Note: the PDK is modified. The flow below ran on IHP SG13G2 with a modified .lib file, in which the cells' delays, pin capacitances and power were randomly rescaled. The results are therefore not those of the original IHP SG13G2. The other PDK files (.lef, .gds, wire RC) are unchanged.

<file path="src/rtl/player_input.sv">
// rtl/player_input.sv - two-button synchronizer, debounce and press one-shot with tie arbitration and freeze gate
module player_input #(
    parameter int DEBOUNCE_CYCLES = 4,
    parameter int ACTIVE_LOW      = 1
) (
    input  logic clk,
    input  logic Reset,
    input  logic rawLeft,
    input  logic rawRight,
    input  logic freeze,
    output logic leftButton,
    output logic rightButton,
    output logic tie
);

    localparam int CW = $clog2(DEBOUNCE_CYCLES + 1);
    localparam logic [CW-1:0] CNT_MAX = CW'(DEBOUNCE_CYCLES - 1);

    // Channel index 0 = left, 1 = right; 1 = pressed after polarity normalisation.
    logic [1:0]    p;
    logic [1:0]    s1;
    logic [1:0]    s2;
    logic [1:0]    deb;
    logic [1:0]    ev;
    logic [CW-1:0] cnt [2];

    assign p = (ACTIVE_LOW != 0) ? ~{rawRight, rawLeft} : {rawRight, rawLeft};

    always_comb begin
        ev = 2'b00;
        for (int i = 0; i < 2; i++) begin
            ev[i] = ~deb[i] & s2[i] & (cnt[i] == CNT_MAX);
        end
    end

    // Reset treats both buttons as pressed so a button held through reset cannot pulse.
    always_ff @(posedge clk) begin
        if (Reset) begin
            s1  <= 2'b11;
            s2  <= 2'b11;
            deb <= 2'b11;
            for (int i = 0; i < 2; i++) begin
                cnt[i] <= '0;
            end
        end else begin
            s1 <= p;
            s2 <= s1;
            for (int i = 0; i < 2; i++) begin
                if (s2[i] == deb[i]) begin
                    cnt[i] <= '0;
                end else if (cnt[i] == CNT_MAX) begin
                    deb[i] <= s2[i];
                    cnt[i] <= '0;
                end else begin
                    cnt[i] <= cnt[i] + CW'(1);
                end
            end
        end
    end

    always_ff @(posedge clk) begin
        if (Reset) begin
            leftButton  <= 1'b0;
            rightButton <= 1'b0;
            tie         <= 1'b0;
        end else begin
            tie         <= ev[0] & ev[1] & ~freeze;
            leftButton  <= ev[0] & ~ev[1] & ~freeze;
            rightButton <= ev[1] & ~ev[0] & ~freeze;
        end
    end

endmodule
</file>
<file path="config.mk">
export PLATFORM = ihp-sg13g2
export DESIGN_NAME = player_input
export DESIGN_NICKNAME = d
export VERILOG_FILES = /design/src/rtl/player_input.sv
export SDC_FILE = /design/constraint.sdc
export NUM_CORES = 1
export LEC_CHECK = 0
export BUFFER_PORTS_ARGS = -buffer_cell sg13g2_buf_4
export CAP_MARGIN = 20
export CORE_AREA = 25 25 88 91
export CTS_CLUSTER_DIAMETER = 50
export CTS_CLUSTER_SIZE = 4
export DETAILED_ROUTE_END_ITERATION = 7
export DIE_AREA = 0 0 113 116
export GPL_TIMING_DRIVEN = 0
export LIB_FILES = /design/modified/sg13g2_stdcell_typ_1p20V_25C.lib
export SLEW_MARGIN = 20
export SYNTH_ARGS = -nofsm -noshare
export SYNTH_HDL_FRONTEND = slang
export SYNTH_SLANG_ARGS = --single-unit
</file>
<file path="constraint.sdc">
create_clock -name clk -period 1 [get_ports clk]
set_input_delay 0.1 -clock clk [delete_from_list [all_inputs] [get_ports clk]]
set_output_delay 0.1 -clock clk [all_outputs]
set_load 0.02 [all_outputs]
</file>
<file path="ihp-sg13g2_excerpts/config.mk">
# Excerpt of ihp-sg13g2/config.mk
# The design's config.mk overrides what is set with ?=.
export DONT_USE_CELLS += \
sg13g2_lgcp_1 \
sg13g2_sighold \
sg13g2_slgcp_1 \
sg13g2_dfrbp_2
export IO_PLACER_V ?= Metal2
export IO_PLACER_H ?= Metal3
export CORE_MARGIN ?= 17.5
export PLACE_DENSITY ?= 0.65
export MIN_ROUTING_LAYER    ?= Metal2
export MAX_ROUTING_LAYER    ?= Metal5
</file>
<file path="ihp-sg13g2_excerpts/tech.lef">
# Excerpt of ihp-sg13g2/lef/sg13g2_tech.lef
LAYER Metal1
  TYPE ROUTING ;
  DIRECTION HORIZONTAL ;
  PITCH 0.42 ;
  WIDTH 0.16 ;
END Metal1
LAYER Metal2
  TYPE ROUTING ;
  DIRECTION VERTICAL ;
  PITCH 0.48 ;
  WIDTH 0.20 ;
END Metal2
LAYER Metal3
  TYPE ROUTING ;
  DIRECTION HORIZONTAL ;
  PITCH 0.42 ;
  WIDTH 0.20 ;
END Metal3
LAYER Metal4
  TYPE ROUTING ;
  DIRECTION VERTICAL ;
  PITCH 0.48 ;
  WIDTH 0.20 ;
END Metal4
LAYER Metal5
  TYPE ROUTING ;
  DIRECTION HORIZONTAL ;
  PITCH 0.42 ;
  WIDTH 0.20 ;
END Metal5
# Excerpt of ihp-sg13g2/lef/sg13g2_stdcell.lef
SITE CoreSite
  CLASS CORE ;
  SIZE 0.48 BY 3.78 ;
END CoreSite
</file>
<file path="ihp-sg13g2_excerpts/setRC.tcl">
# Excerpt of ihp-sg13g2/setRC.tcl
# kohm/um and pF/um, for estimates until the routed wires are extracted.
set_layer_rc -layer Metal2 -resistance 2.53519E-03 -capacitance 1.69121E-04
set_layer_rc -layer Metal3 -resistance 1.54329E-03 -capacitance 1.82832E-04
set_layer_rc -layer Metal4 -resistance 6.31424E-04 -capacitance 1.66454E-04
set_layer_rc -layer Metal5 -resistance 6.84051E-04 -capacitance 8.57431E-05
set_wire_rc -signal -resistance 2.07259E-03 -capacitance 1.73072E-04
set_wire_rc -clock -resistance 2.48603E-03 -capacitance 1.44812E-04
</file>
<file path="ihp-sg13g2_excerpts/modified/cells.lib">
/* modified .lib (not the original values) */
/* An excerpt, not the whole library; the values are the modified ones that the flow read. Cells:
   for some kinds of gate, the type with the most instances after synthesis. It also covers part of
   the worst setup path after synthesis. Some of that path's arcs have their delay table, with only
   the index points near the path's slews and loads. Further tables are examples, with their first
   few index points only. Other cells, attributes and tables are omitted. */
/* /design/modified/sg13g2_stdcell_typ_1p20V_25C.lib (modified) */
library (sg13g2_stdcell_typ_1p20V_25C) {
  delay_model : table_lookup;
  capacitive_load_unit (1,pf);
  leakage_power_unit : "1pW";
  time_unit : "1ns";
  voltage_unit : "1V";
  nom_voltage : 1.2;
  power_lut_template (POWER_7x7ds1) {
    variable_1 : input_transition_time;
    variable_2 : total_output_net_capacitance;
  }
  lu_table_template (TIMING_DELAY_7x7ds1) {
    variable_1 : input_net_transition;
    variable_2 : total_output_net_capacitance;
  }
  power_lut_template (passive_POWER_7x1ds1) {
    variable_1 : input_transition_time;
  }
  cell (sg13g2_a21oi_1) {
    area : 9.072;
    cell_leakage_power : 129.359;
    pin (Y) {
      direction : "output";
      function : "!((A1*A2)+B1)";
      max_capacitance : 0.3;
      timing () {
        related_pin : "A1";
        timing_sense : negative_unate;
        timing_type : combinational;
        cell_rise (TIMING_DELAY_7x7ds1) {
          index_1 ("0.0186, 0.0966, 0.174");
          index_2 ("0.001, 0.0234, 0.039");
          values ( \
            "0.0633288, 0.241249, 0.362794", \
            "0.0980745, 0.285069, 0.407186", \
            "0.117094, 0.32191, 0.445581" \
          );
        }
      }
      internal_power () {
        related_pin : "B1";
        rise_power (POWER_7x7ds1) {
          index_1 ("0.0186, 0.0966");
          index_2 ("0.001, 0.0234, 0.039");
          values ( \
            "0.00297645, 0.00357032, 0.00351554", \
            "0.00289756, 0.00324001, 0.00330376" \
          );
        }
      }
    }
    pin (A1) {
      direction : "input";
      capacitance : 0.00283308;
      rise_capacitance : 0.00280676;
      fall_capacitance : 0.0028594;
    }
    pin (A2) {
      direction : "input";
      capacitance : 0.00286652;
      rise_capacitance : 0.00291007;
      fall_capacitance : 0.00282297;
    }
    pin (B1) {
      direction : "input";
      capacitance : 0.00270559;
      rise_capacitance : 0.00277187;
      fall_capacitance : 0.00263932;
    }
  }
  cell (sg13g2_and2_1) {
    area : 9.072;
    cell_leakage_power : 111.464;
    pin (X) {
      direction : "output";
      function : "(A*B)";
      max_capacitance : 0.3;
      timing () {
        related_pin : "A";
        timing_sense : positive_unate;
        timing_type : combinational;
        cell_rise (TIMING_DELAY_7x7ds1) {
          index_1 ("0.0186, 0.0966");
          index_2 ("0.001, 0.0234, 0.039");
          values ( \
            "0.079557, 0.162098, 0.214542", \
            "0.118185, 0.201894, 0.254246" \
          );
        }
      }
    }
    pin (A) {
      direction : "input";
      capacitance : 0.00195777;
      rise_capacitance : 0.00195916;
      fall_capacitance : 0.00195637;
    }
    pin (B) {
      direction : "input";
      capacitance : 0.00195281;
      rise_capacitance : 0.00199391;
      fall_capacitance : 0.00191171;
    }
  }
  cell (sg13g2_buf_1) {
    area : 7.2576;
    cell_leakage_power : 76.1187;
    pin (X) {
      direction : "output";
      function : "A";
      max_capacitance : 0.3;
      timing () {
        related_pin : "A";
        timing_sense : positive_unate;
        timing_type : combinational;
        cell_rise (TIMING_DELAY_7x7ds1) {
          index_1 ("0.0186, 0.0966, 0.174");
          index_2 ("0.001, 0.0234, 0.039");
          values ( \
            "0.0477129, 0.110702, 0.152535", \
            "0.0796553, 0.143259, 0.18516", \
            "0.0996365, 0.163948, 0.205769" \
          );
        }
      }
    }
    pin (A) {
      direction : "input";
      capacitance : 0.00158437;
      rise_capacitance : 0.00160491;
      fall_capacitance : 0.00156383;
    }
  }
  cell (sg13g2_dfrbpq_1) {
    area : 48.9888;
    cell_leakage_power : 347.151;
    pin (Q) {
      direction : "output";
      function : "IQ";
      max_capacitance : 0.3;
      timing () {
        related_pin : "CLK";
        timing_sense : non_unate;
        timing_type : rising_edge;
        cell_rise (TIMING_DELAY_7x7ds1) {
          index_1 ("0.0186, 0.0966");
          index_2 ("0.001, 0.0234, 0.039");
          values ( \
            "0.211021, 0.299101, 0.357577", \
            "0.261742, 0.350598, 0.409231" \
          );
        }
      }
    }
    pin (CLK) {
      direction : "input";
      capacitance : 0.00282507;
      rise_capacitance : 0.00302874;
      fall_capacitance : 0.00258746;
      internal_power () {
        rise_power (passive_POWER_7x1ds1) {
          index_1 ("0.0186, 0.0966");
          values ( \
            "0.0157969, 0.0152445" \
          );
        }
      }
    }
    pin (D) {
      direction : "input";
      capacitance : 0.00144801;
      rise_capacitance : 0.00143772;
      fall_capacitance : 0.00145831;
    }
    pin (RESET_B) {
      direction : "input";
      capacitance : 0.00518839;
      rise_capacitance : 0.00519852;
      fall_capacitance : 0.00517995;
    }
    ff (IQ,IQN) {
      clear : "RESET_B'";
      clocked_on : "CLK";
      next_state : "D";
    }
  }
  cell (sg13g2_nand2b_1) {
    area : 9.072;
    cell_leakage_power : 101.608;
    pin (Y) {
      direction : "output";
      function : "!(!A_N*B)";
      max_capacitance : 0.3;
      internal_power () {
        related_pin : "B";
        rise_power (POWER_7x7ds1) {
          index_1 ("0.0186, 0.0966, 0.174");
          index_2 ("0.001, 0.0234, 0.039");
          values ( \
            "0.0029334, 0.00315324, 0.00311563", \
            "0.00272568, 0.00296385, 0.00299854", \
            "0.00291289, 0.00287722, 0.00292977" \
          );
        }
      }
    }
    pin (A_N) {
      direction : "input";
      capacitance : 0.00168163;
      rise_capacitance : 0.00170407;
      fall_capacitance : 0.0016592;
    }
    pin (B) {
      direction : "input";
      capacitance : 0.00226903;
      rise_capacitance : 0.00235778;
      fall_capacitance : 0.00218028;
    }
  }
  cell (sg13g2_nand3b_1) {
    area : 12.7008;
    pin (Y) {
      direction : "output";
      function : "!(!A_N*B*C)";
      max_capacitance : 0.3;
      timing () {
        related_pin : "B";
        timing_sense : negative_unate;
        timing_type : combinational;
        cell_fall (TIMING_DELAY_7x7ds1) {
          index_1 ("0.0186, 0.0966, 0.174");
          index_2 ("0.001, 0.0234, 0.039");
          values ( \
            "0.0652285, 0.223207, 0.331464", \
            "0.0939924, 0.262089, 0.370883", \
            "0.113698, 0.298166, 0.408966" \
          );
        }
      }
    }
    pin (A_N) {
      direction : "input";
      capacitance : 0.00166692;
      rise_capacitance : 0.00168939;
      fall_capacitance : 0.00164444;
    }
    pin (B) {
      direction : "input";
      capacitance : 0.00222982;
      rise_capacitance : 0.00230909;
      fall_capacitance : 0.00215054;
    }
    pin (C) {
      direction : "input";
      capacitance : 0.00224238;
      rise_capacitance : 0.00233336;
      fall_capacitance : 0.0021514;
    }
  }
  cell (sg13g2_nor2_1) {
    area : 7.2576;
    cell_leakage_power : 82.0943;
    pin (Y) {
      direction : "output";
      function : "!(A+B)";
      max_capacitance : 0.3;
    }
    pin (A) {
      direction : "input";
      capacitance : 0.00297987;
      rise_capacitance : 0.00295194;
      fall_capacitance : 0.0030078;
    }
    pin (B) {
      direction : "input";
      capacitance : 0.00286068;
      rise_capacitance : 0.00293291;
      fall_capacitance : 0.00278843;
    }
  }
  cell (sg13g2_nor2b_1) {
    area : 9.072;
    pin (Y) {
      direction : "output";
      function : "!(A+!B_N)";
      max_capacitance : 0.3;
      timing () {
        related_pin : "B_N";
        timing_sense : positive_unate;
        timing_type : combinational;
        cell_rise (TIMING_DELAY_7x7ds1) {
          index_1 ("0.0966, 0.174, 0.3294");
          index_2 ("0.001, 0.0234, 0.039");
          values ( \
            "0.132841, 0.298601, 0.412091", \
            "0.160006, 0.325995, 0.439443", \
            "0.198652, 0.365643, 0.479356" \
          );
        }
      }
    }
    pin (A) {
      direction : "input";
      capacitance : 0.00286501;
      rise_capacitance : 0.00293743;
      fall_capacitance : 0.00279259;
    }
    pin (B_N) {
      direction : "input";
      capacitance : 0.00222061;
      rise_capacitance : 0.00225021;
      fall_capacitance : 0.00219103;
    }
  }
  cell (sg13g2_nor4_2) {
    area : 21.7728;
    pin (Y) {
      direction : "output";
      function : "!(A+B+C+D)";
      max_capacitance : 0.6;
      timing () {
        related_pin : "D";
        timing_sense : negative_unate;
        timing_type : combinational;
        cell_rise (TIMING_DELAY_7x7ds1) {
          index_1 ("0.0966, 0.174");
          index_2 ("0.001, 0.0468");
          values ( \
            "0.109037, 0.460569", \
            "0.131557, 0.494973" \
          );
        }
      }
    }
    pin (A) {
      direction : "input";
      capacitance : 0.0056437;
      rise_capacitance : 0.0055785;
      fall_capacitance : 0.00570889;
    }
    pin (B) {
      direction : "input";
      capacitance : 0.00560282;
      rise_capacitance : 0.00558581;
      fall_capacitance : 0.00561981;
    }
    pin (C) {
      direction : "input";
      capacitance : 0.00555862;
      rise_capacitance : 0.00558615;
      fall_capacitance : 0.00553109;
    }
    pin (D) {
      direction : "input";
      capacitance : 0.00542329;
      rise_capacitance : 0.00560431;
      fall_capacitance : 0.00524227;
    }
  }
  cell (sg13g2_o21ai_1) {
    area : 9.072;
    cell_leakage_power : 167.165;
    pin (Y) {
      direction : "output";
      function : "!((A1+A2)*B1)";
      max_capacitance : 0.3;
      timing () {
        related_pin : "A1";
        timing_sense : negative_unate;
        timing_type : combinational;
        cell_rise (TIMING_DELAY_7x7ds1) {
          index_1 ("0.0186, 0.0966, 0.174");
          index_2 ("0.001, 0.0234, 0.039");
          values ( \
            "0.070852, 0.237045, 0.350843", \
            "0.101069, 0.271394, 0.385492", \
            "0.120717, 0.300791, 0.415307" \
          );
        }
      }
    }
    pin (A1) {
      direction : "input";
      capacitance : 0.00289953;
      rise_capacitance : 0.00297919;
      fall_capacitance : 0.00281987;
    }
    pin (A2) {
      direction : "input";
      capacitance : 0.00287292;
      rise_capacitance : 0.00303368;
      fall_capacitance : 0.00271215;
    }
    pin (B1) {
      direction : "input";
      capacitance : 0.00276028;
      rise_capacitance : 0.00283767;
      fall_capacitance : 0.00268289;
    }
  }
  cell (sg13g2_or2_1) {
    area : 9.072;
    cell_leakage_power : 110.299;
    pin (X) {
      direction : "output";
      function : "(A+B)";
      max_capacitance : 0.3;
      timing () {
        related_pin : "A";
        timing_sense : positive_unate;
        timing_type : combinational;
        cell_rise (TIMING_DELAY_7x7ds1) {
          index_1 ("0.0186, 0.0966");
          index_2 ("0.001, 0.0234");
          values ( \
            "0.072713, 0.15782", \
            "0.120654, 0.206436" \
          );
        }
      }
    }
    pin (A) {
      direction : "input";
      capacitance : 0.0025675;
      rise_capacitance : 0.00255767;
      fall_capacitance : 0.00257732;
    }
    pin (B) {
      direction : "input";
      capacitance : 0.002389;
      rise_capacitance : 0.00244292;
      fall_capacitance : 0.00233508;
    }
  }
  cell (sg13g2_tiehi) {
    area : 7.2576;
    cell_leakage_power : 73.1633;
    pin (L_HI) {
      direction : "output";
      function : "1";
    }
  }
  cell (sg13g2_xor2_1) {
    area : 14.5152;
    cell_leakage_power : 109.042;
    pin (X) {
      direction : "output";
      function : "(A^B)";
      max_capacitance : 0.3;
      timing () {
        related_pin : "A";
        timing_sense : non_unate;
        timing_type : combinational;
        cell_rise (TIMING_DELAY_7x7ds1) {
          index_1 ("0.0186, 0.0966, 0.174");
          index_2 ("0.001, 0.0234, 0.039");
          values ( \
            "0.0616625, 0.2002, 0.295085", \
            "0.0917066, 0.234955, 0.330148", \
            "0.110093, 0.264212, 0.360201" \
          );
        }
      }
    }
    pin (A) {
      direction : "input";
      capacitance : 0.00396424;
      rise_capacitance : 0.00401142;
      fall_capacitance : 0.00391705;
    }
    pin (B) {
      direction : "input";
      capacitance : 0.00354357;
      rise_capacitance : 0.00359957;
      fall_capacitance : 0.00348757;
    }
  }
}
</file>
The following results are with the modified .lib, not the original.
* Use of the excerpt's cells after synthesis
** Instances and area
- dfrbpq_1 :: count 15, total area 734.8 um^2
- nand2b_1 :: count 6, total area 54.4 um^2
- a21oi_1 :: count 4, total area 36.3 um^2
- nor2_1 :: count 4, total area 29.0 um^2
- and2_1 :: count 3, total area 27.2 um^2
- nor2b_1 :: count 3, total area 27.2 um^2
- xor2_1 :: count 2, total area 29.0 um^2
- nand3b_1 :: count 2, total area 25.4 um^2
- or2_1 :: count 2, total area 18.1 um^2
- nor4_2 :: count 1, total area 21.8 um^2
- o21ai_1 :: count 1, total area 9.1 um^2
- buf_1 :: count 1, total area 7.3 um^2
- tiehi :: count 1, total area 7.3 um^2
- other types (3) :: count 7, total area 67.1 um^2
- total :: count 52, total area 1094.1 um^2

* Cell delays on the worst setup path before layout
Ideal clock, no wire load.
** Launch
- Path type :: reg-to-reg
- Clock arrival at the launching flip-flop :: 0.0000 ns
** Arcs
- dfrbpq_1 :: pins CLK to Q, transitions rise to rise, input slew 0.0000 ns, fanout 4, output load 0.0112 pF, arc delay 0.2388 ns, output arrival 0.2388 ns
- nand3b_1 :: pins B to Y, transitions rise to fall, input slew 0.0758 ns, fanout 4, output load 0.0136 pF, arc delay 0.1792 ns, output arrival 0.4180 ns
- nor4_2 :: pins D to Y, transitions fall to rise, input slew 0.1622 ns, fanout 2, output load 0.0042 pF, arc delay 0.1537 ns, output arrival 0.5718 ns
- nor2b_1 :: pins B_N to Y, transitions rise to rise, input slew 0.1454 ns, fanout 1, output load 0.0014 pF, arc delay 0.1532 ns, output arrival 0.7250 ns
** At the end point
- Arrival :: 0.7250 ns
- Data required time :: 0.8325 ns
- Path slack :: 0.1075 ns

The following results are with the modified .lib, not the original.
==> impl_metrics.py <==
metrics = {
    "cts": {
        "clock_path_buffers": 2,
        "clk_latency_ns": 0.16,
        "cts.clk_slew.worst_paths_ns": 0.05,
        "h-tree-depth": 2,
        "cts_sinks": 15,
        "cts_hold_buf": 0,
        "clockRootBuffer": "buf_2",
        "cts_tree": "done",
        "cts_made_buffers": 5,
    },
    "logic_synthesis": {
        "yosys.area.top_type_share_pct": 67.2,
        "yosys_warnings": 1,
        "syn_area_um2": 1090,
        "ys_types": 16,
        "yosys.area.top_type": "dfrbpq_1",
        "synth_area_leaders": "dfrbpq_1 (67%), nand2b_1 (5.0%), a21oi_1 (3.3%), nor2_1 (2.7%), xor2_1 (2.7%)",
        "syn_area_per_cell_um2": 21.0,
        "yosysSeqAreaShare_pct": 67.2,
        "syn_inst": 52,
        "synth-seq-cells": 15,
    },
    "timing": {
        "max_freq_mhz": 1040,
        "fin_tns_setup_ns": 0,
        "period_share_pct": 96.2,
        "skew_ns": 0.00708,
        "finalHoldViolations": 0,
        "rsz0062_at_grt": "true",
        "hold-worst-slack_ns": 0.0908,
        "setup_violations": 0,
        "timing.slew.headroom_pct": 93.6,
        "drv_slew": 0,
        "worst_pin_slew_ns": 0.161,
        "fin_crit_ns": 0.962,
        "drv_fanout": 0,
        "setup_ws_ns": 0.0375,
    },
    "global_routing": {
        "antenna_found_initial": 0,
        "grt-busiest-layer": "Metal2",
        "globalRoutemetal4Util_pct": 0,
        "grt_use_metal2_pct": 4.64,
        "grt_pass1_vias": 418,
        "track_usage_pct": 1.87,
        "grt_max_degree": 9,
        "gr-usage-metal3_pct": 3.00,
        "grt_pass1_wl_mm": 2.49,
        "grt-ovfl-total": 0,
    },
    "floorplan": {
        "well_tap_count": 0,
        "pin_count": 8,
        "die_h_um": 116,
        "die_area_um2": 13100,
        "coreArea_um2": 4010,
        "initial_core_util_pct": 27.3,
        "dieWidth_um": 113,
        "rows": 17,
    },
    "worst_setup_path": {
        "crit_type": "flip-flop to flip-flop",
        "cp-start-kind": "flip-flop",
        "rrSetupSlack_ns": 0.04,
        "cp.required_ns": 1.00,
        "crit_fanout": 3,
        "reg2reg_to": "leftButton",
        "r2r_cells": 3,
        "r2r-start": "cnt[0][1]",
        "cp_data_arrival_time_ns": 0.96,
        "end_kind": "flip-flop",
    },
    "placed_design": {
        "hpwlAfterDp_mm": 1.09,
        "place.gp.congestion": 0.476,
        "place_inst": 74,
        "post-place-ws_ns": -0.0434,
        "io_buffers": 7,
    },
    "worst_hold_path": {
        "min_to": "s1[0]",
        "hold_path_class": "input port to flip-flop",
        "min_path_cells": 2,
        "hold_path.startpoint": "rawLeft",
    },
    "pwr": {
        "switching_share_pct": 10.3,
        "p_seq_share_pct": 80.6,
        "pwr-share-comb_pct": 2.1,
        "p_int_w": 0.00126,
        "clkPwrFrac_pct": 17.3,
        "p_sw_w": 0.000145,
        "vdd_drop_max_v": 0.00636,
        "finalPower_w": 0.00141,
        "power_density_nw_per_um2": 1000,
        "p_leak_nw": 202,
    },
    "routing": {
        "wl_per_cell_um": 17.1,
        "drc": 0,
        "vias_per_cell": 4.60,
        "antenna_left": 0,
        "drt_first_pass_iters": 3,
        "vias": 391,
        "drt_iter0_markers": 12,
        "wl_mm": 1.46,
    },
    "cells_and_area": {
        "drive_above_1_share_pct": 20.0,
        "synthToLayoutAreaGrowth_pct": 28.5,
        "stdcell_count": 85,
        "n_antenna_cell": 0,
        "fillers": 265,
        "fin_nets": 91,
    },
    "run": {
        "cap_violations": 0,
    },
    "run_status": {
        "status": "finished, final reports clean",
    },
}
==> flip-flops by register name, indices dropped and copies added, names as in the netlist <==
name,count
leftButton,1
deb,2
s2,2
s1,2
cnt,6
tie,1
rightButton,1
==> how the worst max path moves through the flow <==
stage	depth (start not counted)	start	end
2_1_floorplan	3	cnt[0][0]	leftButton
3_3_place_gp	3	cnt[0][0]	leftButton
3_5_place_dp	3	cnt[0][0]	leftButton
4_1_cts	3	cnt[0][0]	leftButton
5_1_grt	3	cnt[0][1]	leftButton
6_report	3	cnt[0][1]	leftButton
==> power by group through the flow <==
| stage | sequential, W | clock, W | combinational, W |
|---|---|---|---|
| floorplan | 0.00115 | 0 | 0.0000168 |
| global placement | 0.00115 | 0 | 0.0000270 |
| detailed placement | 0.00115 | 0 | 0.0000280 |
| CTS | 0.00114 | 0.000249 | 0.0000282 |
| global route | 0.00114 | 0.000275 | 0.0000338 |
| finish | 0.00114 | 0.000244 | 0.0000294 |
==> cell families after synthesis <==
group                  Yosys count  synth area share [%]
buffers and inverters            1                 0.663
AND/OR/NAND/NOR                 28                  24.7
AO/OA/AOI/OAI                    5                  4.15
other                            1                 0.663
flip-flops                      15                  67.2
XOR/XNOR                         2                  2.65
==> cells in the final DEF, fill, tap and decap left out <==
| cell type | instances |
|---|---|
| nor3_1 | 3 |
| a21oi_1 | 4 |
| o21ai_1 | 1 |
| nor2b_1 | 3 |
| dfrbpq_2 | 2 |
| and2_1 | 3 |
| tiehi | 15 |
| nor2_1 | 4 |
| xor2_1 | 2 |
| nor4_2 | 1 |
| and3_1 | 2 |
| nand2_1 | 2 |
| or2_1 | 2 |
| dfrbpq_1 | 13 |
| nand2b_1 | 6 |
| buf_2 | 6 |
| buf_4 | 8 |
| nand3b_1 | 2 |
| buf_1 | 6 |
==> cell usage after synthesis <==
cell / n
nor2_1: 4
a21oi_1: 4
xor2_1: 2
nor3_1: 3
nand3b_1: 2
and2_1: 3
nand2b_1: 6
and3_1: 2
nor4_2: 1
nor2b_1: 3
dfrbpq_1: 15
buf_1: 1
nand2_1: 2
o21ai_1: 1
tiehi: 1
or2_1: 2
==> metrics by stage <==
stage          area (um2)  utilization (%)
2_1_floorplan        1200                -
3_3_place_gp         1300             32.4
3_5_place_dp         1300             32.5
4_1_cts              1370             34.2
5_1_grt              1410             35.1
6_report             1410             35.1
==> timing repair <==
action                     in CTS  in global routing
setup endpoints to repair       2                  8
pin swaps                       1                  4
setup buffers                   1                  4
resized for setup               0                  2
==> worst max-delay path, stage by stage, from the launching register on <==
cell and delay, ns:
dfrbpq_2 0.27, nand3b_1 0.15, nor4_2 0.22, nor2b_1 0.16
==> metal layers <==
layer	wire length [um]	vias up
Metal5	0	-
Metal4	0	0
Metal3	602	0
Metal1	-	233
Metal2	854	158
==> layout make-up <==
cell class | instances | area, um2 | area share (%)
Clock buffer | 6 | 59.9 | 4.26
Multi-Input combinational cell | 35 | 345 | 24.5
Timing Repair Buffer | 13 | 147 | 10.5
Sequential cell | 15 | 738 | 52.5
Tie cell | 15 | 109 | 7.74
Buffer | 1 | 7.26 | 0.516
(Power assumes the default switching activity.)
